Note: the PDK is modified. The flow below ran on ASAP7 with modified .lib files, in which the cells' delays, pin capacitances and power were randomly rescaled. The results are therefore not those of the original ASAP7. The other PDK files (.lef, .gds, wire RC) are unchanged.

--- config.mk ---
export PLATFORM = asap7
export DESIGN_NAME = lsu_flat
export DESIGN_NICKNAME = d
export VERILOG_FILES = /design/src/rtl/lsu_if.sv /design/src/rtl/lsu.sv /design/src/flat_wrapper.sv
export SDC_FILE = /design/constraint.sdc
export NUM_CORES = 1
export LEC_CHECK = 0
export BC_NLDM_LIB_FILES = /design/modified/asap7sc7p5t_AO_RVT_FF_nldm_211120.lib /design/modified/asap7sc7p5t_INVBUF_RVT_FF_nldm_220122.lib /design/modified/asap7sc7p5t_OA_RVT_FF_nldm_211120.lib /design/modified/asap7sc7p5t_SIMPLE_RVT_FF_nldm_211120.lib /design/modified/asap7sc7p5t_SEQ_RVT_FF_nldm_220123.lib
export BUFFER_PORTS_ARGS = -buffer_cell BUFx4_ASAP7_75t_R
export CORE_MARGIN = 1.5
export CORE_UTILIZATION = 50
export CORNER = BC
export CTS_BUF_LIST = BUFx4_ASAP7_75t_R
export DETAILED_ROUTE_END_ITERATION = 10
export GPL_ROUTABILITY_DRIVEN = 0
export PLACE_DENSITY = 0.85
export SYNTH_ARGS = -nofsm -noshare
export SYNTH_HDL_FRONTEND = slang
export SYNTH_SLANG_ARGS = --single-unit
--- constraint.sdc ---
# times in ps, capacitances in fF
create_clock -name clk -period 395 [get_ports clk]
set_input_delay 19.75 -clock clk [delete_from_list [all_inputs] [get_ports clk]]
set_output_delay 19.75 -clock clk [all_outputs]
set_load 0.5 [all_outputs]
--- src/rtl/lsu_if.sv ---
// Request/response, and memory strobe bundle between the memory stage, the LSU and the data memory.
interface lsu_if;
  logic        req_valid;
  logic        req_ready;
  logic        req_we;
  logic [1:0]  req_size;
  logic        req_unsigned;
  logic [31:0] req_addr;
  logic [31:0] req_wdata;
  logic        resp_valid;
  logic [31:0] resp_rdata;
  logic        resp_fault;
  logic        mem_re;
  logic        mem_we;
  logic [31:0] mem_addr;
  logic [31:0] mem_wdata;
  logic [31:0] mem_rdata;

  modport master (
    output req_valid, req_we, req_size, req_unsigned, req_addr, req_wdata, mem_rdata,
    input  req_ready, resp_valid, resp_rdata, resp_fault, mem_re, mem_we, mem_addr, mem_wdata
  );

  modport slave (
    input  req_valid, req_we, req_size, req_unsigned, req_addr, req_wdata, mem_rdata,
    output req_ready, resp_valid, resp_rdata, resp_fault, mem_re, mem_we, mem_addr, mem_wdata
  );
endinterface

--- src/rtl/lsu.sv ---
// Load/store unit: one byte/half/word access at a time.
// Sub-word stores are done as read-modify-write, because memory only writes whole words.
module lsu #(
  parameter int unsigned ADDR_BITS = 9
) (
  input logic  clk,
  input logic  rst,
  lsu_if.slave bus
);

  localparam int unsigned DW = 32;

  typedef enum logic [1:0] {IDLE, RD, CAP, WR} state_t;

  state_t          state;
  logic            ready_q;
  logic            re_q;
  logic            we_q;
  logic            resp_valid_q;
  logic            resp_fault_q;
  logic [DW-1:0]   resp_rdata_q;
  logic [DW-1:0]   mem_addr_q;
  logic [DW-1:0]   mem_wdata_q;

  logic            we_l;
  logic            uns_l;
  logic [1:0]      size_l;
  logic [1:0]      lane_l;
  logic [15:0]     wdata_l;

  logic            fault_c;
  logic [7:0]      byte_v;
  logic [15:0]     half_v;
  logic [DW-1:0]   load_c;
  logic [DW-1:0]   mask_c;
  logic [DW-1:0]   ins_c;
  logic [DW-1:0]   merge_c;

  // Request legality: alignment, size encoding and address range.
  always_comb begin
    fault_c = |bus.req_addr[DW-1:ADDR_BITS];
    case (bus.req_size)
      2'b01:   if (bus.req_addr[0]) fault_c = 1'b1;
      2'b10:   if (|bus.req_addr[1:0]) fault_c = 1'b1;
      2'b11:   fault_c = 1'b1;
      default: ;
    endcase
  end

  // Lane extraction/extension for loads and lane merge for sub-word stores.
  always_comb begin
    byte_v = 8'(bus.mem_rdata >> {lane_l, 3'b000});
    half_v = 16'(bus.mem_rdata >> {lane_l[1], 4'b0000});
    case (size_l)
      2'b00:   load_c = uns_l ? {24'b0, byte_v} : {{24{byte_v[7]}}, byte_v};
      2'b01:   load_c = uns_l ? {16'b0, half_v} : {{16{half_v[15]}}, half_v};
      default: load_c = bus.mem_rdata;
    endcase
    if (size_l == 2'b00) begin
      mask_c = 32'h0000_00FF << {lane_l, 3'b000};
      ins_c  = 32'(wdata_l[7:0]) << {lane_l, 3'b000};
    end else begin
      mask_c = 32'h0000_FFFF << {lane_l[1], 4'b0000};
      ins_c  = 32'(wdata_l) << {lane_l[1], 4'b0000};
    end
    merge_c = (bus.mem_rdata & ~mask_c) | (ins_c & mask_c);
  end

  always_ff @(posedge clk) begin
    if (rst) begin
      state        <= IDLE;
      ready_q      <= 1'b1;
      re_q         <= 1'b0;
      we_q         <= 1'b0;
      resp_valid_q <= 1'b0;
      resp_fault_q <= 1'b0;
      resp_rdata_q <= '0;
      mem_addr_q   <= '0;
      mem_wdata_q  <= '0;
      we_l         <= 1'b0;
      uns_l        <= 1'b0;
      size_l       <= '0;
      lane_l       <= '0;
      wdata_l      <= '0;
    end else begin
      resp_valid_q <= 1'b0;
      case (state)
        IDLE: begin
          if (bus.req_valid && ready_q) begin
            if (fault_c) begin
              // Faults answer immediately and never reach memory.
              resp_valid_q <= 1'b1;
              resp_fault_q <= 1'b1;
              resp_rdata_q <= '0;
            end else begin
              we_l       <= bus.req_we;
              uns_l      <= bus.req_unsigned;
              size_l     <= bus.req_size;
              lane_l     <= bus.req_addr[1:0];
              wdata_l    <= bus.req_wdata[15:0];
              mem_addr_q <= {bus.req_addr[DW-1:2], 2'b00};
              ready_q    <= 1'b0;
              if (bus.req_we && bus.req_size == 2'b10) begin
                mem_wdata_q <= bus.req_wdata;
                we_q        <= 1'b1;
                state       <= WR;
              end else begin
                re_q  <= 1'b1;
                state <= RD;
              end
            end
          end
        end
        RD: begin
          re_q  <= 1'b0;
          state <= CAP;
        end
        CAP: begin
          if (we_l) begin
            mem_wdata_q <= merge_c;
            we_q        <= 1'b1;
            state       <= WR;
          end else begin
            resp_valid_q <= 1'b1;
            resp_fault_q <= 1'b0;
            resp_rdata_q <= load_c;
            ready_q      <= 1'b1;
            state        <= IDLE;
          end
        end
        WR: begin
          we_q         <= 1'b0;
          resp_valid_q <= 1'b1;
          resp_fault_q <= 1'b0;
          resp_rdata_q <= '0;
          ready_q      <= 1'b1;
          state        <= IDLE;
        end
        default: state <= IDLE;
      endcase
    end
  end

  assign bus.req_ready  = ready_q;
  assign bus.resp_valid = resp_valid_q;
  assign bus.resp_rdata = resp_rdata_q;
  assign bus.resp_fault = resp_fault_q;
  assign bus.mem_re     = re_q;
  // A write strobe left over from the cycle before reset must never reach memory.
  assign bus.mem_we     = we_q & ~rst;
  assign bus.mem_addr   = mem_addr_q;
  assign bus.mem_wdata  = mem_wdata_q;

endmodule

--- src/flat_wrapper.sv ---
// flat-port wrapper written by rule: the top's interface ports become plain ports
module lsu_flat 
#(
  parameter int unsigned ADDR_BITS = 9
)
  (clk, rst, bus_req_valid, bus_req_we, bus_req_size, bus_req_unsigned, bus_req_addr, bus_req_wdata, bus_mem_rdata, bus_req_ready, bus_resp_valid, bus_resp_rdata, bus_resp_fault, bus_mem_re, bus_mem_we, bus_mem_addr, bus_mem_wdata);
  lsu_if bus_i ();
  input logic clk;
  input logic rst;
  input wire logic [$bits(bus_i.req_valid)-1:0] bus_req_valid;
  input wire logic [$bits(bus_i.req_we)-1:0] bus_req_we;
  input wire logic [$bits(bus_i.req_size)-1:0] bus_req_size;
  input wire logic [$bits(bus_i.req_unsigned)-1:0] bus_req_unsigned;
  input wire logic [$bits(bus_i.req_addr)-1:0] bus_req_addr;
  input wire logic [$bits(bus_i.req_wdata)-1:0] bus_req_wdata;
  input wire logic [$bits(bus_i.mem_rdata)-1:0] bus_mem_rdata;
  output wire logic [$bits(bus_i.req_ready)-1:0] bus_req_ready;
  output wire logic [$bits(bus_i.resp_valid)-1:0] bus_resp_valid;
  output wire logic [$bits(bus_i.resp_rdata)-1:0] bus_resp_rdata;
  output wire logic [$bits(bus_i.resp_fault)-1:0] bus_resp_fault;
  output wire logic [$bits(bus_i.mem_re)-1:0] bus_mem_re;
  output wire logic [$bits(bus_i.mem_we)-1:0] bus_mem_we;
  output wire logic [$bits(bus_i.mem_addr)-1:0] bus_mem_addr;
  output wire logic [$bits(bus_i.mem_wdata)-1:0] bus_mem_wdata;
  assign bus_i.req_valid = bus_req_valid;
  assign bus_i.req_we = bus_req_we;
  assign bus_i.req_size = bus_req_size;
  assign bus_i.req_unsigned = bus_req_unsigned;
  assign bus_i.req_addr = bus_req_addr;
  assign bus_i.req_wdata = bus_req_wdata;
  assign bus_i.mem_rdata = bus_mem_rdata;
  assign bus_req_ready = bus_i.req_ready;
  assign bus_resp_valid = bus_i.resp_valid;
  assign bus_resp_rdata = bus_i.resp_rdata;
  assign bus_resp_fault = bus_i.resp_fault;
  assign bus_mem_re = bus_i.mem_re;
  assign bus_mem_we = bus_i.mem_we;
  assign bus_mem_addr = bus_i.mem_addr;
  assign bus_mem_wdata = bus_i.mem_wdata;
  lsu #(.ADDR_BITS(ADDR_BITS)) u_core (.clk(clk), .rst(rst), .bus(bus_i));
endmodule
--- asap7_excerpts/config.mk ---
# From asap7/config.mk (excerpt)
# A value set with ?= is a default, which the design's own settings replace.
export DONT_USE_CELLS          = *x1p*_ASAP7* *xp*_ASAP7*
export DONT_USE_CELLS          += SDF* ICG*
export PLACE_DENSITY ?= 0.60
export MIN_ROUTING_LAYER       ?= M2
export MIN_CLK_ROUTING_LAYER   ?= M4
export MAX_ROUTING_LAYER       ?= M7
--- asap7_excerpts/tech.lef ---
# From asap7/lef/asap7_tech_1x_201209.lef (excerpt)
LAYER M1
  TYPE ROUTING ;
  DIRECTION VERTICAL ;
  PITCH 0.036 ;
  WIDTH 0.018 ;
END M1
LAYER M2
  TYPE ROUTING ;
  DIRECTION HORIZONTAL ;
  WIDTH 0.018 ;
  PITCH 0.045 0.036 ;
END M2
LAYER M3
  TYPE ROUTING ;
  DIRECTION VERTICAL ;
  PITCH 0.036 ;
  WIDTH 0.018 ;
END M3
LAYER M4
  TYPE ROUTING ;
  DIRECTION HORIZONTAL ;
  PITCH 0.048 ;
  WIDTH 0.024 ;
END M4
LAYER M5
  TYPE ROUTING ;
  DIRECTION VERTICAL ;
  PITCH 0.048 ;
  WIDTH 0.024 ;
END M5
LAYER M6
  TYPE ROUTING ;
  DIRECTION HORIZONTAL ;
  PITCH 0.064 ;
  WIDTH 0.032 ;
END M6
LAYER M7
  TYPE ROUTING ;
  DIRECTION VERTICAL ;
  PITCH 0.064 ;
  WIDTH 0.032 ;
  TYPE ROUTING ;
  DIRECTION VERTICAL ;
END M7
# From asap7/lef/asap7sc7p5t_28_R_1x_220121a.lef (excerpt)
SITE asap7sc7p5t
  CLASS CORE ;
  SIZE 0.054 BY 0.270 ;
END asap7sc7p5t
--- asap7_excerpts/setRC.tcl ---
# From asap7/setRC.tcl (excerpt)
# kohm/um and fF/um, for estimates until the routed wires are extracted.
set_layer_rc -layer M2 -resistance 4.62311E-02 -capacitance 1.84542E-01
set_layer_rc -layer M3 -resistance 3.63251E-02 -capacitance 1.53955E-01
set_layer_rc -layer M4 -resistance 2.03083E-02 -capacitance 1.89434E-01
set_layer_rc -layer M5 -resistance 1.93005E-02 -capacitance 1.71593E-01
set_layer_rc -layer M6 -resistance 1.18619E-02 -capacitance 1.76146E-01
set_layer_rc -layer M7 -resistance 1.25311E-02 -capacitance 1.47030E-01
set_wire_rc -signal -resistance 3.23151E-02 -capacitance 1.73323E-01
set_wire_rc -clock -resistance 5.13971E-02 -capacitance 1.44549E-01
--- asap7_excerpts/modified/cells.lib ---
/* modified .lib (not the original values) */
/* Excerpt of the modified library that the flow read. Cells: for some kinds of gate, the type with
   the most total area after synthesis of the first run. It also covers part of the worst setup path
   after layout of the first run. Some of that path's arcs have their delay table, with only the
   index points near the path's slews and loads. Where several tables fit an arc's edges, the
   slowest sets its delay; tables that set no delay on this path are left out. The other tables are
   samples, cut to their first index points. Units and nominal conditions, the same in each file,
   are given once. Everything else is left out. */
/* /design/modified/asap7sc7p5t_AO_RVT_FF_nldm_211120.lib (modified) */
library (asap7sc7p5t_AO_RVT_FF_nldm_211120) {
  delay_model : table_lookup;
  capacitive_load_unit (1,ff);
  leakage_power_unit : "1pW";
  time_unit : "1ps";
  voltage_unit : "1V";
  nom_voltage : 0.77;
  lu_table_template (delay_template_7x7_x1) {
    variable_1 : input_net_transition;
    variable_2 : total_output_net_capacitance;
  }
  power_lut_template (power_template_7x7_x1) {
    variable_1 : input_transition_time;
    variable_2 : total_output_net_capacitance;
  }
  cell (AO21x1_ASAP7_75t_R) {
    area : 0.08748;
    leakage_power () {
      value : 48.3889;
    }
    pin (Y) {
      direction : output;
      function : "(A1 * A2) + (B)";
      max_capacitance : 46.08;
      internal_power () {
        related_pin : "B";
        when : "(!A1 * !A2)";
        rise_power (power_template_7x7_x1) {
          index_1 ("5, 10, 20");
          index_2 ("0.72, 1.44, 2.88");
          values ( \
            "0.225459, 0.236066, 0.245264", \
            "0.214633, 0.223361, 0.232882", \
            "0.208295, 0.216206, 0.226261" \
          );
        }
      }
    }
    pin (A1) {
      direction : input;
      capacitance : 0.843211;
    }
    pin (A2) {
      direction : input;
      capacitance : 0.862475;
    }
    pin (B) {
      direction : input;
      capacitance : 0.86287;
    }
  }
  cell (AO32x1_ASAP7_75t_R) {
    area : 0.11664;
    pin (Y) {
      direction : output;
      function : "(A1 * A2 * A3) + (B1 * B2)";
      max_capacitance : 46.08;
      timing () {
        related_pin : "B1";
        timing_sense : positive_unate;
        timing_type : combinational;
        when : "(A1 * A2 * !A3 * B2)";
        cell_rise (delay_template_7x7_x1) {
          index_1 ("80, 160, 320");
          index_2 ("0.72, 1.44, 2.88");
          values ( \
            "43.6768, 47.8847, 54.7979", \
            "53.5293, 58.1705, 65.472", \
            "65.3722, 70.6757, 78.7379" \
          );
        }
      }
    }
    pin (A1) {
      direction : input;
      capacitance : 0.756069;
    }
    pin (A2) {
      direction : input;
      capacitance : 0.638842;
    }
    pin (A3) {
      direction : input;
      capacitance : 0.703729;
    }
    pin (B1) {
      direction : input;
      capacitance : 0.660836;
    }
    pin (B2) {
      direction : input;
      capacitance : 0.602601;
    }
  }
}
/* /design/modified/asap7sc7p5t_INVBUF_RVT_FF_nldm_220122.lib (modified) */
library (asap7sc7p5t_INVBUF_RVT_FF_nldm_211120) {
  lu_table_template (delay_template_7x7_x1) {
    variable_1 : input_net_transition;
    variable_2 : total_output_net_capacitance;
  }
  cell (BUFx2_ASAP7_75t_R) {
    area : 0.0729;
    leakage_power () {
      value : 49.5778;
    }
    pin (Y) {
      direction : output;
      function : "A";
      max_capacitance : 92.16;
    }
    pin (A) {
      direction : input;
      capacitance : 0.582812;
    }
  }
  cell (BUFx3_ASAP7_75t_R) {
    area : 0.08748;
    pin (Y) {
      direction : output;
      function : "A";
      max_capacitance : 92.16;
      timing () {
        related_pin : "A";
        timing_sense : positive_unate;
        timing_type : combinational;
        cell_rise (delay_template_7x7_x1) {
          index_1 ("5, 10");
          index_2 ("11.52, 23.04, 46.08");
          values ( \
            "17.8311, 26.3656, 43.2917", \
            "19.0663, 27.6021, 44.5256" \
          );
        }
      }
    }
    pin (A) {
      direction : input;
      capacitance : 0.700448;
    }
  }
  cell (INVx1_ASAP7_75t_R) {
    area : 0.04374;
    leakage_power () {
      value : 36.8563;
    }
    pin (Y) {
      direction : output;
      function : "!A";
      max_capacitance : 46.08;
      timing () {
        related_pin : "A";
        timing_sense : negative_unate;
        timing_type : combinational;
        cell_rise (delay_template_7x7_x1) {
          index_1 ("40, 80, 160");
          index_2 ("1.44, 2.88, 5.76");
          values ( \
            "23.0793, 32.1611, 45.9129", \
            "31.1853, 43.2915, 61.8049", \
            "42.4579, 58.5881, 83.8494" \
          );
        }
      }
    }
    pin (A) {
      direction : input;
      capacitance : 0.635856;
    }
  }
}
/* /design/modified/asap7sc7p5t_OA_RVT_FF_nldm_211120.lib (modified) */
library (asap7sc7p5t_OA_RVT_FF_nldm_211120) {
  lu_table_template (delay_template_7x7_x1) {
    variable_1 : input_net_transition;
    variable_2 : total_output_net_capacitance;
  }
  power_lut_template (power_template_7x7_x1) {
    variable_1 : input_transition_time;
    variable_2 : total_output_net_capacitance;
  }
  cell (OA211x2_ASAP7_75t_R) {
    area : 0.11664;
    leakage_power () {
      value : 59.3298;
    }
    pin (Y) {
      direction : output;
      function : "(A1 * B * C) + (A2 * B * C)";
      max_capacitance : 92.16;
      timing () {
        related_pin : "A1";
        timing_sense : positive_unate;
        timing_type : combinational;
        cell_rise (delay_template_7x7_x1) {
          index_1 ("5, 10, 20");
          index_2 ("1.44, 2.88, 5.76");
          values ( \
            "18.0039, 20.6865, 25.1171", \
            "19.3242, 21.9178, 26.3697", \
            "21.8663, 24.5228, 28.958" \
          );
        }
      }
      internal_power () {
        related_pin : "C";
        when : "(!A1 * A2 * B)";
        rise_power (power_template_7x7_x1) {
          index_1 ("5, 10, 20");
          index_2 ("1.44, 2.88, 5.76");
          values ( \
            "0.428112, 0.439303, 0.456529", \
            "0.424142, 0.434954, 0.452329", \
            "0.419214, 0.428349, 0.433677" \
          );
        }
      }
    }
    pin (A1) {
      direction : input;
      capacitance : 0.708927;
    }
    pin (A2) {
      direction : input;
      capacitance : 0.747249;
    }
    pin (B) {
      direction : input;
      capacitance : 0.572492;
    }
    pin (C) {
      direction : input;
      capacitance : 0.585912;
    }
  }
}
/* /design/modified/asap7sc7p5t_SIMPLE_RVT_FF_nldm_211120.lib (modified) */
library (asap7sc7p5t_SIMPLE_RVT_FF_nldm_250407) {
  lu_table_template (delay_template_7x7) {
    variable_1 : input_net_transition;
    variable_2 : total_output_net_capacitance;
  }
  cell (AND2x2_ASAP7_75t_R) {
    area : 0.08748;
    pin (Y) {
      direction : output;
      function : "(A * B)";
      max_capacitance : 92.16;
      timing () {
        related_pin : "A";
        timing_sense : positive_unate;
        timing_type : combinational;
        cell_rise (delay_template_7x7) {
          index_1 ("40, 80");
          index_2 ("1.44, 2.88, 5.76");
          values ( \
            "18.7024, 21.1191, 25.2684", \
            "21.8878, 24.3827, 28.5922" \
          );
        }
      }
    }
    pin (A) {
      direction : input;
      capacitance : 0.695598;
    }
    pin (B) {
      direction : input;
      capacitance : 0.709724;
    }
  }
  cell (AND3x1_ASAP7_75t_R) {
    area : 0.08748;
    pin (Y) {
      direction : output;
      function : "(A * B * C)";
      max_capacitance : 46.08;
      timing () {
        related_pin : "C";
        timing_sense : positive_unate;
        timing_type : combinational;
        cell_rise (delay_template_7x7) {
          index_1 ("40, 80");
          index_2 ("23.04, 46.08");
          values ( \
            "76.7207, 133.382", \
            "79.5958, 136.267" \
          );
        }
      }
    }
    pin (A) {
      direction : input;
      capacitance : 0.803586;
    }
    pin (B) {
      direction : input;
      capacitance : 0.75331;
    }
    pin (C) {
      direction : input;
      capacitance : 0.793863;
    }
  }
  cell (AND4x1_ASAP7_75t_R) {
    area : 0.10206;
    cell_leakage_power : 34.0754;
    leakage_power () {
      value : 34.0754;
    }
    pin (Y) {
      direction : output;
      function : "(A * B * C * D)";
      max_capacitance : 46.08;
    }
    pin (A) {
      direction : input;
      capacitance : 0.808836;
    }
    pin (B) {
      direction : input;
      capacitance : 0.755047;
    }
    pin (C) {
      direction : input;
      capacitance : 0.752897;
    }
    pin (D) {
      direction : input;
      capacitance : 0.774969;
    }
  }
  cell (NAND2x1_ASAP7_75t_R) {
    area : 0.08748;
    cell_leakage_power : 85.4367;
    leakage_power () {
      value : 85.4367;
    }
    pin (Y) {
      direction : output;
      function : "(!A) + (!B)";
      max_capacitance : 46.08;
      timing () {
        related_pin : "A";
        timing_sense : negative_unate;
        timing_type : combinational;
        cell_rise (delay_template_7x7) {
          index_1 ("5, 10, 20");
          index_2 ("0.72, 1.44");
          values ( \
            "7.67739, 9.65963", \
            "9.30004, 11.2941", \
            "12.1714, 14.544" \
          );
        }
      }
    }
    pin (A) {
      direction : input;
      capacitance : 1.32715;
    }
    pin (B) {
      direction : input;
      capacitance : 1.32908;
    }
  }
  cell (NOR2x1_ASAP7_75t_R) {
    area : 0.08748;
    cell_leakage_power : 47.2491;
    leakage_power () {
      value : 47.2491;
    }
    pin (Y) {
      direction : output;
      function : "(!A * !B)";
      max_capacitance : 46.08;
      timing () {
        related_pin : "A";
        timing_sense : negative_unate;
        timing_type : combinational;
        cell_rise (delay_template_7x7) {
          index_1 ("5, 10");
          index_2 ("0.72, 1.44");
          values ( \
            "7.48223, 9.5654", \
            "8.8262, 10.9759" \
          );
        }
      }
    }
    pin (A) {
      direction : input;
      capacitance : 1.23107;
    }
    pin (B) {
      direction : input;
      capacitance : 1.24773;
    }
  }
  cell (OR2x2_ASAP7_75t_R) {
    area : 0.08748;
    cell_leakage_power : 102.527;
    leakage_power () {
      value : 102.527;
    }
    pin (Y) {
      direction : output;
      function : "(A) + (B)";
      max_capacitance : 92.16;
      timing () {
        related_pin : "A";
        timing_sense : positive_unate;
        timing_type : combinational;
        cell_rise (delay_template_7x7) {
          index_1 ("5, 10");
          index_2 ("1.44, 2.88");
          values ( \
            "12.284, 14.3095", \
            "13.6262, 15.6465" \
          );
        }
      }
    }
    pin (A) {
      direction : input;
      capacitance : 0.740614;
    }
    pin (B) {
      direction : input;
      capacitance : 0.737934;
    }
  }
  cell (TIELOx1_ASAP7_75t_R) {
    area : 0.04374;
    cell_leakage_power : 1.16273;
    leakage_power () {
      value : 1.16273;
    }
    pin (L) {
      direction : output;
      function : "0";
    }
  }
}
/* /design/modified/asap7sc7p5t_SEQ_RVT_FF_nldm_220123.lib (modified) */
library (asap7sc7p5t_SEQ_RVT_FF_nldm_220123) {
  lu_table_template (delay_template_7x7) {
    variable_1 : input_net_transition;
    variable_2 : total_output_net_capacitance;
  }
  power_lut_template (passive_power_template_7x1) {
    variable_1 : input_transition_time;
  }
  cell (DFFHQNx1_ASAP7_75t_R) {
    area : 0.2916;
    leakage_power () {
      value : 111.517;
    }
    pin (QN) {
      direction : output;
      function : "IQN";
      max_capacitance : 46.08;
      timing () {
        related_pin : "CLK";
        timing_sense : non_unate;
        timing_type : rising_edge;
        cell_fall (delay_template_7x7) {
          index_1 ("10, 20, 40");
          index_2 ("5.76, 11.52");
          values ( \
            "45.2, 58.0437", \
            "47.5601, 60.4302", \
            "50.9703, 63.8313" \
          );
        }
      }
    }
    pin (CLK) {
      direction : input;
      capacitance : 0.584651;
      internal_power () {
        when : "(!D * !QN)";
        fall_power (passive_power_template_7x1) {
          index_1 ("5, 10");
          values ( \
            "0.868626, 0.861615" \
          );
        }
      }
    }
    pin (D) {
      direction : input;
      capacitance : 0.695912;
    }
    ff (IQN,IQNN) {
      clocked_on : "CLK";
      next_state : "!D";
    }
  }
}
# results with the modified .lib
The excerpt's cells in the synthesized netlist of the first run

Instances and area:

| cell                          | count | area (um2) |
|---|---|---|
| DFFHQNx1                      | 123   | 35.867 |
| OA211x2                       | 76    | 8.865 |
| AO21x1                        | 81    | 7.086 |
| INVx1                         | 144   | 6.299 |
| BUFx2                         | 80    | 5.832 |
| NOR2x1                        | 58    | 5.074 |
| AO32x1                        | 32    | 3.732 |
| AND4x1                        | 31    | 3.164 |
| AND2x2                        | 24    | 2.100 |
| AND3x1                        | 10    | 0.875 |
| OR2x2                         | 9     | 0.787 |
| NAND2x1                       | 8     | 0.700 |
| BUFx3                         | 2     | 0.175 |
| TIELOx1                       | 1     | 0.044 |
| types not in the excerpt (17) | 134   | 18.444 |
| total                         | 813   | 99.042 |

Slew, load and delay along the final worst setup path of the first run

Extracted parasitics: loads include the wires, and delays are computed at the effective capacitance, not at the whole load.

Kind: register -> register
Clock arrival at the launching flip-flop: 46.2 ps

Arc by arc:

| cell     | timing arc | transitions  | input wire delay (ps) | input transition (ps) | load (fF) | arc delay (ps) |
|---|---|---|---|---|---|---|
| DFFHQNx1 | CLK to QN  | rise to fall | 0.0                   | 18.1                  | 9.21      | 54.4 |
| INVx1    | A to Y     | fall to rise | 0.3                   | 49.9                  | 4.44      | 42.9 |
| AND2x2   | A to Y     | rise to rise | 0.2                   | 57.5                  | 0.92      | 19.2 |
| BUFx3    | A to Y     | rise to rise | 0.1                   | 7.3                   | 30.97     | 28.7 |
| AND3x1   | C to Y     | rise to rise | 3.6                   | 60.0                  | 27.00     | 78.9 |
| AO32x1   | B1 to Y    | rise to rise | 18.1                  | 175.2                 | 0.91      | 55.9 |

Arrival: 348.7 ps
Data required time: 430.7 ps
Slack: 82.0 ps

# results with the modified .lib
==> qor.txt, run 1 <==
IR drop worst, VDD = 3.664 mV
Port Buffers = 201
insertion delay of the later-clocked pin in the worst-skew pair = 48 ps
Final Cycle Share = 0.7923
clock sink total = 123
share of final-layout standard cells stronger than drive strength 1 = 0.4190
Die H = 17.07 um
portion of total power attributed to sequential cells = 0.459
Async S/R FF share, synth = 0
hold violation count in the final report = 0
Global Route Usage Sum = 0.1106
RSZ-0062 raised after global routing = no
total congestion overflow = 0
antenna diode count = 0
leading cell types by count after synthesis = INVx1, DFFHQNx1, AO21x1
result of the run = complete, no violations
average cell area after synthesis = 0.1218 um2
cell area after placement = 118.0 um2
worst-margin pin slew = 175.2 ps
first-pass GRT wire length = 4077 um
synthesis warning total = 1
type of element capturing the critical path = flop
combinational group share of total power = 0.127
number of maximum-capacitance violations = 0
most area-consuming cells after synthesis = DFFHQNx1, OA211x2, AO21x1
post-layout minimum cycle time = 313.0 ps
drt via density = 7.892
Critical Path AT = 349 ps
area of the die = 291.5 um2
gate count of the mapped netlist = 813
number of synthesized register bits = 123
Core Area = 193.3 um2
DRT Pass-1 Iters = 5
layout-stage area growth over the synthesis result = 24.70%
max-slew headroom at the worst pin = 0.4525
Pwr Density = 9804 nW/um2
pin count of the biggest net entering global routing = 70
routed len/inst = 2.507 um
H-tree depth = 4
power share of the clock group = 0.414
number of buffers added by the clock tree synthesis step = 17
total negative slack for setup checks = 0 ps
final slew viol count = 0
Critical Setup Path Class = flop to flop
residual antenna-violating net count after detailed routing = 0
width of the die = 17.07 um
final non-filler cell area = 123.5 um2
# Post-CTS Setup Buffers = 0
clk slew on worst S/H paths = 19 ps
power consumption = 1211 uW
cell internal pwr = 894.5 uW
Hold/Removal Path Class = input pin to flop
top-level I/O count = 204
length of routed wiring on M2 = 869 um
fin nets = 1071
library cell with the highest instance count after synthesis = INVx1
total M4 wirelength after detailed routing = 401 um
post-cts gate resize count = 0
1st-iter DRT viols = 354
setup clock skew after layout = 4.639 ps
clock root buffer = BUFx4
top flip-flop cell by instance count after synthesis = DFFHQNx1
number of inserted filler cells in the final layout = 990
Max Clk Rate = 3195 MHz
data required time of the critical path = 431 ps
P_leak = 0.05232 uW
half-perimeter wire length after placement = 2038 um
Critical Path Fanout Max = 32
library cells used by synthesis = 31
aggregate routed wire length = 2715 um
via count of the first global-routing pass = 7591
summed instance area of the synthesized netlist = 99.04 um2
Final Setup Violations = 0
M3 WL post-DR = 1227 um
residual DRC count = 0
library cell occupying the most area in the post-synthesis netlist = DFFHQNx1
CTS tree = built
Clock Path Buffers = 2
number of buffers inserted for hold repair after clock tree synthesis = 0
Row Count = 51
effective utilization at floorplan = 0.5123
switching share of power = 0.2613
switching pwr = 316.4 uW
proportion of synthesized chip area in sequential cells = 0.3621
vias after detailed routing = 8547
kind of start point of the critical path = flop
area share of the largest cell type after synthesis = 0.3621
registers in the layout, indices dropped and copies added (netlist names):
signal	count
u_core.bus.mem_addr	30
u_core.bus.mem_re	1
u_core.bus.mem_wdata	32
u_core.bus.req_ready	1
u_core.bus.resp_fault	1
u_core.bus.resp_rdata	32
u_core.bus.resp_valid	1
u_core.lane_l	2
u_core.size_l	2
u_core.state	2
u_core.uns_l	1
u_core.wdata_l	16
u_core.we_l	1
u_core.we_q	1
power by group through the flow:
stage | clock network [uW] | logic [uW] | registers, uW
2_1_floorplan | 0 | 84.5 | 578
3_3_place_gp | 0 | 151 | 578
3_5_place_dp | 0 | 152 | 578
4_1_cts | 503 | 152 | 556
5_1_grt | 519 | 156 | 556
6_report | 502 | 153 | 556
metal layers:
| metal | up-vias | share of wire | GRT usage |
|---|---|---|---|
| M7 | - | 0 | 0 |
| M1 | 3184 | - | - |
| M3 | 845 | 0.45 | 0.2051 |
| M2 | 4327 | 0.32 | 0.2474 |
| M6 | 0 | 0 | 0 |
| M4 | 189 | 0.15 | 0.04065 |
| M5 | 2 | 0.079 | 0.05051 |
cell families after synthesis:
| kind of cell | Yosys count | share of synthesized area |
|---|---|---|
| compound gates | 309 | 0.3702 |
| buf+inv | 227 | 0.1248 |
| flops | 123 | 0.3621 |
| other cells | 1 | 0.0004416 |
| simple gates | 153 | 0.1424 |
final timing paths:
path                                              start                        to  slack, ps  cells past startpoint
worst min register to register  u_core.bus.mem_addr[13]   u_core.bus.mem_addr[13]         35                      1
worst max-delay path                    u_core.state[1]  u_core.bus.resp_rdata[2]         82                      5
worst max register to register          u_core.state[1]  u_core.bus.resp_rdata[2]         82                      5
worst min-delay path                                rst    u_core.bus.mem_addr[6]          2                      2
through the flow:
step                      worst slack [ps]  std cells  utilization  hold slack, ps
after floorplan                      154.4        814            -           33.48
after global placement               97.14       1051       0.6103           34.50
after detailed placement             91.43       1051       0.6103           34.42
after CTS                            89.19       1083       0.6388           3.636
after global routing                 73.07       1083       0.6388           3.107
final                                82.03       1083       0.6388           1.654
area by class of cell:
| cell class | instances | area, um2 | share of cell area |
|---|---|---|---|
| multi-input cells | 462 | 50.77 | 0.4111 |
| flip-flops and latches | 123 | 35.87 | 0.2904 |
| repair buffers | 217 | 21.91 | 0.1774 |
| inverters | 145 | 6.386 | 0.05171 |
| clock inverters | 15 | 3.776 | 0.03057 |
| well taps | 102 | 2.974 | 0.02408 |
| clock buffers | 17 | 1.735 | 0.01405 |
| tie cells | 2 | 0.08748 | 0.0007083 |
cell usage in the layout (no fill, tap or decap):
master / instances
INVx2: 3
NAND2x2: 1
AO221x1: 25
AO32x1: 32
AOI221x1: 1
OR4x1: 7
AND3x1: 10
AO22x2: 1
INVx11: 1
AO21x1: 81
OA21x2: 36
CKINVDCx6p67: 4
NOR2x1: 58
AO222x2: 8
NAND3x1: 1
CKINVDCx8: 4
BUFx4: 218
OR5x1: 1
AO21x2: 1
OA211x2: 76
OR3x1: 3
OAI21x1: 5
AOI21x1: 8
DFFHQNx1: 123
AND4x1: 31
AOI211x1: 32
BUFx3: 16
AO211x2: 1
INVx5: 2
INVx6: 3
OR2x2: 9
NAND2x1: 8
AND2x2: 24
CKINVDCx10: 1
TIELOx1: 2
INVx1: 142
AO31x2: 2
worst max-delay path, cell delays in order (launching register included):
cell	delay [ps]
DFFHQNx1	54
INVx1	43
AND2x2	19
BUFx3	29
AND3x1	79
AO32x1	56
No activity file was read; power rests on OpenSTA's default activity.
==> run 2: changes to the inputs <==
Clock period 395 ps to 300 ps, I/O delays scaled along.
# results with the modified .lib
==> run 2 against run 1 <==
Count of clock-buffer cells in the layout is the same. Clock skew is 0.51 ps lower. Via count up 0.54%. Non-clock buffer count rose by 7. Final cell count up 0.65%. Critical path depth fell by 1. Critical path type unchanged. Critical endpoint is now u_core.bus.resp_rdata[1].
==> qor.txt, run 2 (synthesis results as in run 1) <==
top library cells by usage in the layout, fill and taps aside = BUFx4, INVx1, DFFHQNx1, AO21x1, OA211x2
via count of the first global-routing pass = 7695 (+1.4%)
number of inserted filler cells in the final layout = 994 (+0.40%)
kind of start point of the critical path = flop
hold-critical path depth = 4 (+2)
number of cells traversed by the worst register-to-register path = 4 (-1)
total instance count after detailed placement = 1058 (+0.67%)
post-layout minimum cycle time = 264.6 ps (-48.41 ps)
Worst Hold Path EP = u_core.state[1]
clk slew on worst S/H paths = 19 ps (about the same)
fin nets = 1078 (+0.65%)
CTS tree = built
area of the die = 291.5 um2 (unchanged)
Die H = 17.07 um (unchanged)
non-filler instance count after layout = 1090 (+0.65%)
Critical Path Fanout Max = 19 (-41%)
Hold/Removal Path Class = input pin to flop
1st-iter DRT viols = 330 (-6.8%)
type of element capturing the critical path = flop
cell area after placement = 118.7 um2 (+0.57%)
share of final-layout standard cells stronger than drive strength 1 = 0.4231 (+0.004117)
routed len/inst = 2.523 um (+0.64%)
Global Route Usage Sum = 0.1116 (+0.001022)
aggregate routed wire length = 2750 um (+1.3%)
final non-filler cell area = 123.2 um2 (-0.22%)
first-pass GRT wire length = 4093 um (+0.39%)
vias after detailed routing = 8593 (+0.54%)
number of maximum-capacitance violations = 0 (unchanged)
number of buffers inserted for hold repair after clock tree synthesis = 0 (unchanged)
layout-stage area growth over the synthesis result = 24.42%
leading cell type in the layout, fill and taps excluded = BUFx4
width of the die = 17.07 um (unchanged)
Port Buffers = 201 (unchanged)
reg-to-reg endpoint = u_core.bus.resp_rdata[1]
register-to-register setup slack = 35 ps (-47 ps)
# Post-CTS Setup Buffers = 0 (unchanged)
P_leak = 0.05223 uW (-0.17%)
worst-margin pin slew = 127.6 ps (-47.57 ps)
startpoint of the most critical hold path = bus_req_size[0]
result of the run = complete, no violations
top-level I/O count = 204 (unchanged)
insertion delay of the later-clocked pin in the worst-skew pair = 47 ps (about the same)
pin count of the biggest net entering global routing = 70 (unchanged)
final slew viol count = 0 (unchanged)
Final Setup Violations = 0 (unchanged)
Final Cycle Share = 0.8819 (+0.08953)
total negative slack for setup checks = 0 ps (unchanged)
Critical R2R Launch = u_core.size_l[0]
post-cts gate resize count = 0 (unchanged)
max-slew headroom at the worst pin = 0.6012 (+0.1487)
effective utilization at floorplan = 0.5123 (unchanged)
residual DRC count = 0 (unchanged)
Row Count = 51 (unchanged)
residual antenna-violating net count after detailed routing = 0 (unchanged)
drt via density = 7.883 (-0.11%)
number of buffers added by the clock tree synthesis step = 17 (unchanged)
data required time of the critical path = 344 ps (-86 ps)
clock sink total = 123 (unchanged)
RSZ-0062 raised after global routing = no
Core Area = 193.3 um2 (unchanged)
antenna diode count = 0 (unchanged)
hold violation count in the final report = 0 (unchanged)
Pwr Density = 12460 nW/um2 (+27%)
Critical Setup Path Class = flop to flop
IR drop worst, VDD = 4.328 mV (+18%)
H-tree depth = 4 (unchanged)
Clock Path Buffers = 2 (unchanged)
DRT Pass-1 Iters = 4 (-1)
Max Clk Rate = 3780 MHz (+18%)
setup clock skew after layout = 4.132 ps (-0.5069 ps)
clock root buffer = BUFx4
half-perimeter wire length after placement = 2053 um (+0.78%)
Critical Path AT = 309 ps (-40 ps)
total congestion overflow = 0 (unchanged)
-- run 2: cell count changes in the layout (fill, tap and decap cells not counted), sizes merged --
cell,before,now
BUF,234,241
CKINVDC,9,6
INV,151,154
-- run 2: critical path, cell delays in order, from the launching register on --
cell	delay [ps]
DFFHQNx1	57
NAND2x2	54
NOR2x1	48
AO222x2	62
AO32x1	35
-- run 2: worst max-delay path by stage --
stage	startpoint	end	slack [ps]	cells after the start
3_5_place_dp	u_core.size_l[0]	u_core.bus.resp_rdata[1]	38	4
5_1_grt	u_core.size_l[0]	u_core.bus.resp_rdata[0]	29	4
3_3_place_gp	u_core.size_l[0]	u_core.bus.resp_rdata[2]	41	4
2_1_floorplan	u_core.state[0]	u_core.bus.mem_wdata[10]	59	8
4_1_cts	u_core.size_l[0]	u_core.bus.resp_rdata[1]	42	4
6_report	u_core.size_l[0]	u_core.bus.resp_rdata[1]	35	4
-- run 2: area by class of cell --
cell class	instances	area (um2)	area share
timing repair buffer	224	22.58	0.1833
inverter	145	6.386	0.05182
clock inverter	15	2.829	0.02295
clock buffer	17	1.735	0.01408
tie	2	0.08748	0.0007099
tap	102	2.974	0.02414
multi-input combinational	462	50.77	0.4120
sequential	123	35.87	0.2911
-- run 2: where the power goes --
part	leakage [uW]	switching, uW	internal, uW
Sequential	0.0150	0.358	733
Clock	0.00220	310	288
Combinational	0.0350	71.9	132
-- run 2: stage by stage --
| step | utilization | hold slack [ps] | setup WS (ps) | power, uW |
|---|---|---|---|---|
| floorplan | - | 33.48 | 59.39 | 871.9 |
| global placement | 0.6138 | 34.45 | 41.34 | 962.5 |
| detailed placement | 0.6138 | 34.44 | 38.22 | 962.7 |
| CTS | 0.6374 | 5.945 | 42.49 | 1536 |
| global route | 0.6374 | 5.334 | 29.41 | 1558 |
| finish | 0.6374 | 7.382 | 35.44 | 1535 |
-- run 2: layer usage --
layer / vias to the layer above / global-route usage / wire, um
M1: 3198 / - / -
M2: 4334 / 0.2435 / 862
M3: 853 / 0.2095 / 1261
M4: 206 / 0.04228 / 404
M5: 2 / 0.05332 / 220
M6: 0 / 0 / 0
M7: - / 0 / 0
==> run 3: changes to the inputs <==
Settings changed: CTS_BUF_LIST BUFx4_ASAP7_75t_R to default.
# results with the modified .lib
==> run 3 against run 2 <==
Sequential power rose by 0.8%. Sequential share of layout area is 0.38 points lower. Combinational power about the same. Wire length increased by 0.11%.
==> qor.txt, run 3 (synthesis results as in run 1) <==
result of the run = complete, no violations
setup clock skew after layout = 4.293 ps (+0.1607 ps)
power consumption = 1853 uW (+21%)
post-layout minimum cycle time = 271.9 ps (+7.309 ps)
# Post-CTS Setup Buffers = 0 (unchanged)
DRT Pass-1 Iters = 4 (unchanged)
Clock Path Buffers = 2 (unchanged)
number of buffers added by the clock tree synthesis step = 17 (unchanged)
RSZ-0062 raised after global routing = no
Critical Setup Path Class = flop to flop
effective utilization at floorplan = 0.5123 (unchanged)
final worst slack = 28.13 ps (-7.309 ps)
max-slew headroom at the worst pin = 0.5354 (-0.06583)
top-level I/O count = 204 (unchanged)
total negative slack for setup checks = 0 ps (unchanged)
Critical Path Fanout Max = 19 (unchanged)
routed len/inst = 2.526 um (+0.11%)
drt via density = 7.861 (-0.28%)
vias after detailed routing = 8569 (-0.28%)
M2 usage in global routing = 0.2450 (+0.001555)
top library cells by usage in the layout, fill and taps aside = BUFx4, INVx1, DFFHQNx1, AO21x1, OA211x2
data required time of the critical path = 346 ps (about the same)
worst hold slack = 3.803 ps (-3.579 ps)
area of the die = 291.5 um2 (unchanged)
length of routed wiring on M2 = 867 um (+0.58%)
Global Route Usage Sum = 0.1120 (+0.0004127)
Pwr Density = 14840 nW/um2 (+19%)
Max Clk Rate = 3678 MHz (-2.7%)
type of element capturing the critical path = flop
Row Count = 51 (unchanged)
half-perimeter wire length after placement = 2053 um (unchanged)
Core Area = 193.3 um2 (unchanged)
layout-stage area growth over the synthesis result = 26.07%
total congestion overflow = 0 (unchanged)
share of final-layout standard cells stronger than drive strength 1 = 0.4231 (unchanged)
IR drop worst, VDD = 5.936 mV (+37%)
Final Setup Violations = 0 (unchanged)
Port Buffers = 201 (unchanged)
number of buffers inserted for hold repair after clock tree synthesis = 0 (unchanged)
total M4 wirelength after detailed routing = 411 um (+1.7%)
Hold/Removal Path Class = input pin to flop
hold violation count in the final report = 0 (unchanged)
clk slew on worst S/H paths = 13 ps (-6 ps)
P_leak = 0.05332 uW (+2.1%)
aggregate routed wire length = 2753 um (+0.11%)
insertion delay of the later-clocked pin in the worst-skew pair = 52 ps (+5 ps)
via count of the first global-routing pass = 7663 (-0.42%)
residual antenna-violating net count after detailed routing = 0 (unchanged)
CTS tree = built
kind of start point of the critical path = flop
first-pass GRT wire length = 4102 um (+0.22%)
pre-CTS setup slack = 38.22 ps (unchanged)
pin count of the biggest net entering global routing = 70 (unchanged)
1st-iter DRT viols = 352 (+6.7%)
clock root buffer = BUFx4
leading cell type in the layout, fill and taps excluded = BUFx4
number of inserted filler cells in the final layout = 978 (-1.6%)
M4 usage in global routing = 0.04188 (-0.0004079)
number of maximum-capacitance violations = 0 (unchanged)
post-cts gate resize count = 0 (unchanged)
H-tree depth = 4 (unchanged)
register-to-register setup slack = 28 ps (-7 ps)
width of the die = 17.07 um (unchanged)
Most Crowded Layer GR = M2
antenna diode count = 0 (unchanged)
global-route track usage on M3 = 0.2103 (+0.0007298)
fin nets = 1078 (unchanged)
M3 WL post-DR = 1259 um (-0.16%)
residual DRC count = 0 (unchanged)
Die H = 17.07 um (unchanged)
final slew viol count = 0 (unchanged)
Final Cycle Share = 0.9062 (+0.02436)
Critical Path AT = 318 ps (+9 ps)
clock sink total = 123 (unchanged)
worst-margin pin slew = 148.7 ps (+21.07 ps)
## run 3: cell types whose count changed in the layout (fill, tap and decap cells not counted)
| cell | delta |
|---|---|
| BUFx10 | +16 |
| BUFx4 | -16 |
## run 3: layer usage
layer,up-vias,share of wire
M4,206,0.15
M3,843,0.46
M7,-,0
M5,2,0.077
M2,4320,0.31
M1,3198,-
M6,0,0
## run 3: final cells by class
class / instances / area (um2) / share of cell area
Inverter: 145 / 6.386 / 0.05114
Sequential cell: 123 / 35.87 / 0.2872
Tap cell: 102 / 2.974 / 0.02382
Timing Repair Buffer: 224 / 22.58 / 0.1809
Clock inverter: 15 / 2.829 / 0.02265
Tie cell: 2 / 0.08748 / 0.0007006
Clock buffer: 17 / 3.368 / 0.02697
Multi-Input combinational cell: 462 / 50.77 / 0.4066
## run 3: critical path, stage by stage, from the launching register on
cell and delay, ps:
DFFHQNx1 56, NAND2x2 53, NOR2x1 49, AO222x2 63, AO32x1 35
## run 3: report_power, final
part | switching, uW | internal (uW) | leakage (uW)
clock network | 334 | 576 | 0.00329
registers | 0.364 | 738 | 0.0150
logic | 71.8 | 132 | 0.0350
total | 406 | 1450 | 0.0533
## run 3: path summary, 6_finish.rpt
check	startpoint	to	cells past startpoint
worst min-delay path	bus_req_size[0]	u_core.state[1]	4
worst max register to register	u_core.size_l[0]	u_core.bus.resp_rdata[0]	4
worst max-delay path	u_core.size_l[0]	u_core.bus.resp_rdata[0]	4
worst min register to register	u_core.bus.mem_addr[12]	u_core.bus.mem_addr[12]	1
## run 3: per-stage QoR
step,area (um2),utilization,instances
floorplan,99.09,-,814
global placement,118.7,0.6138,1058
detailed placement,118.7,0.6138,1058
CTS,124.9,0.6459,1090
global route,124.9,0.6459,1090
finish,124.9,0.6459,1090
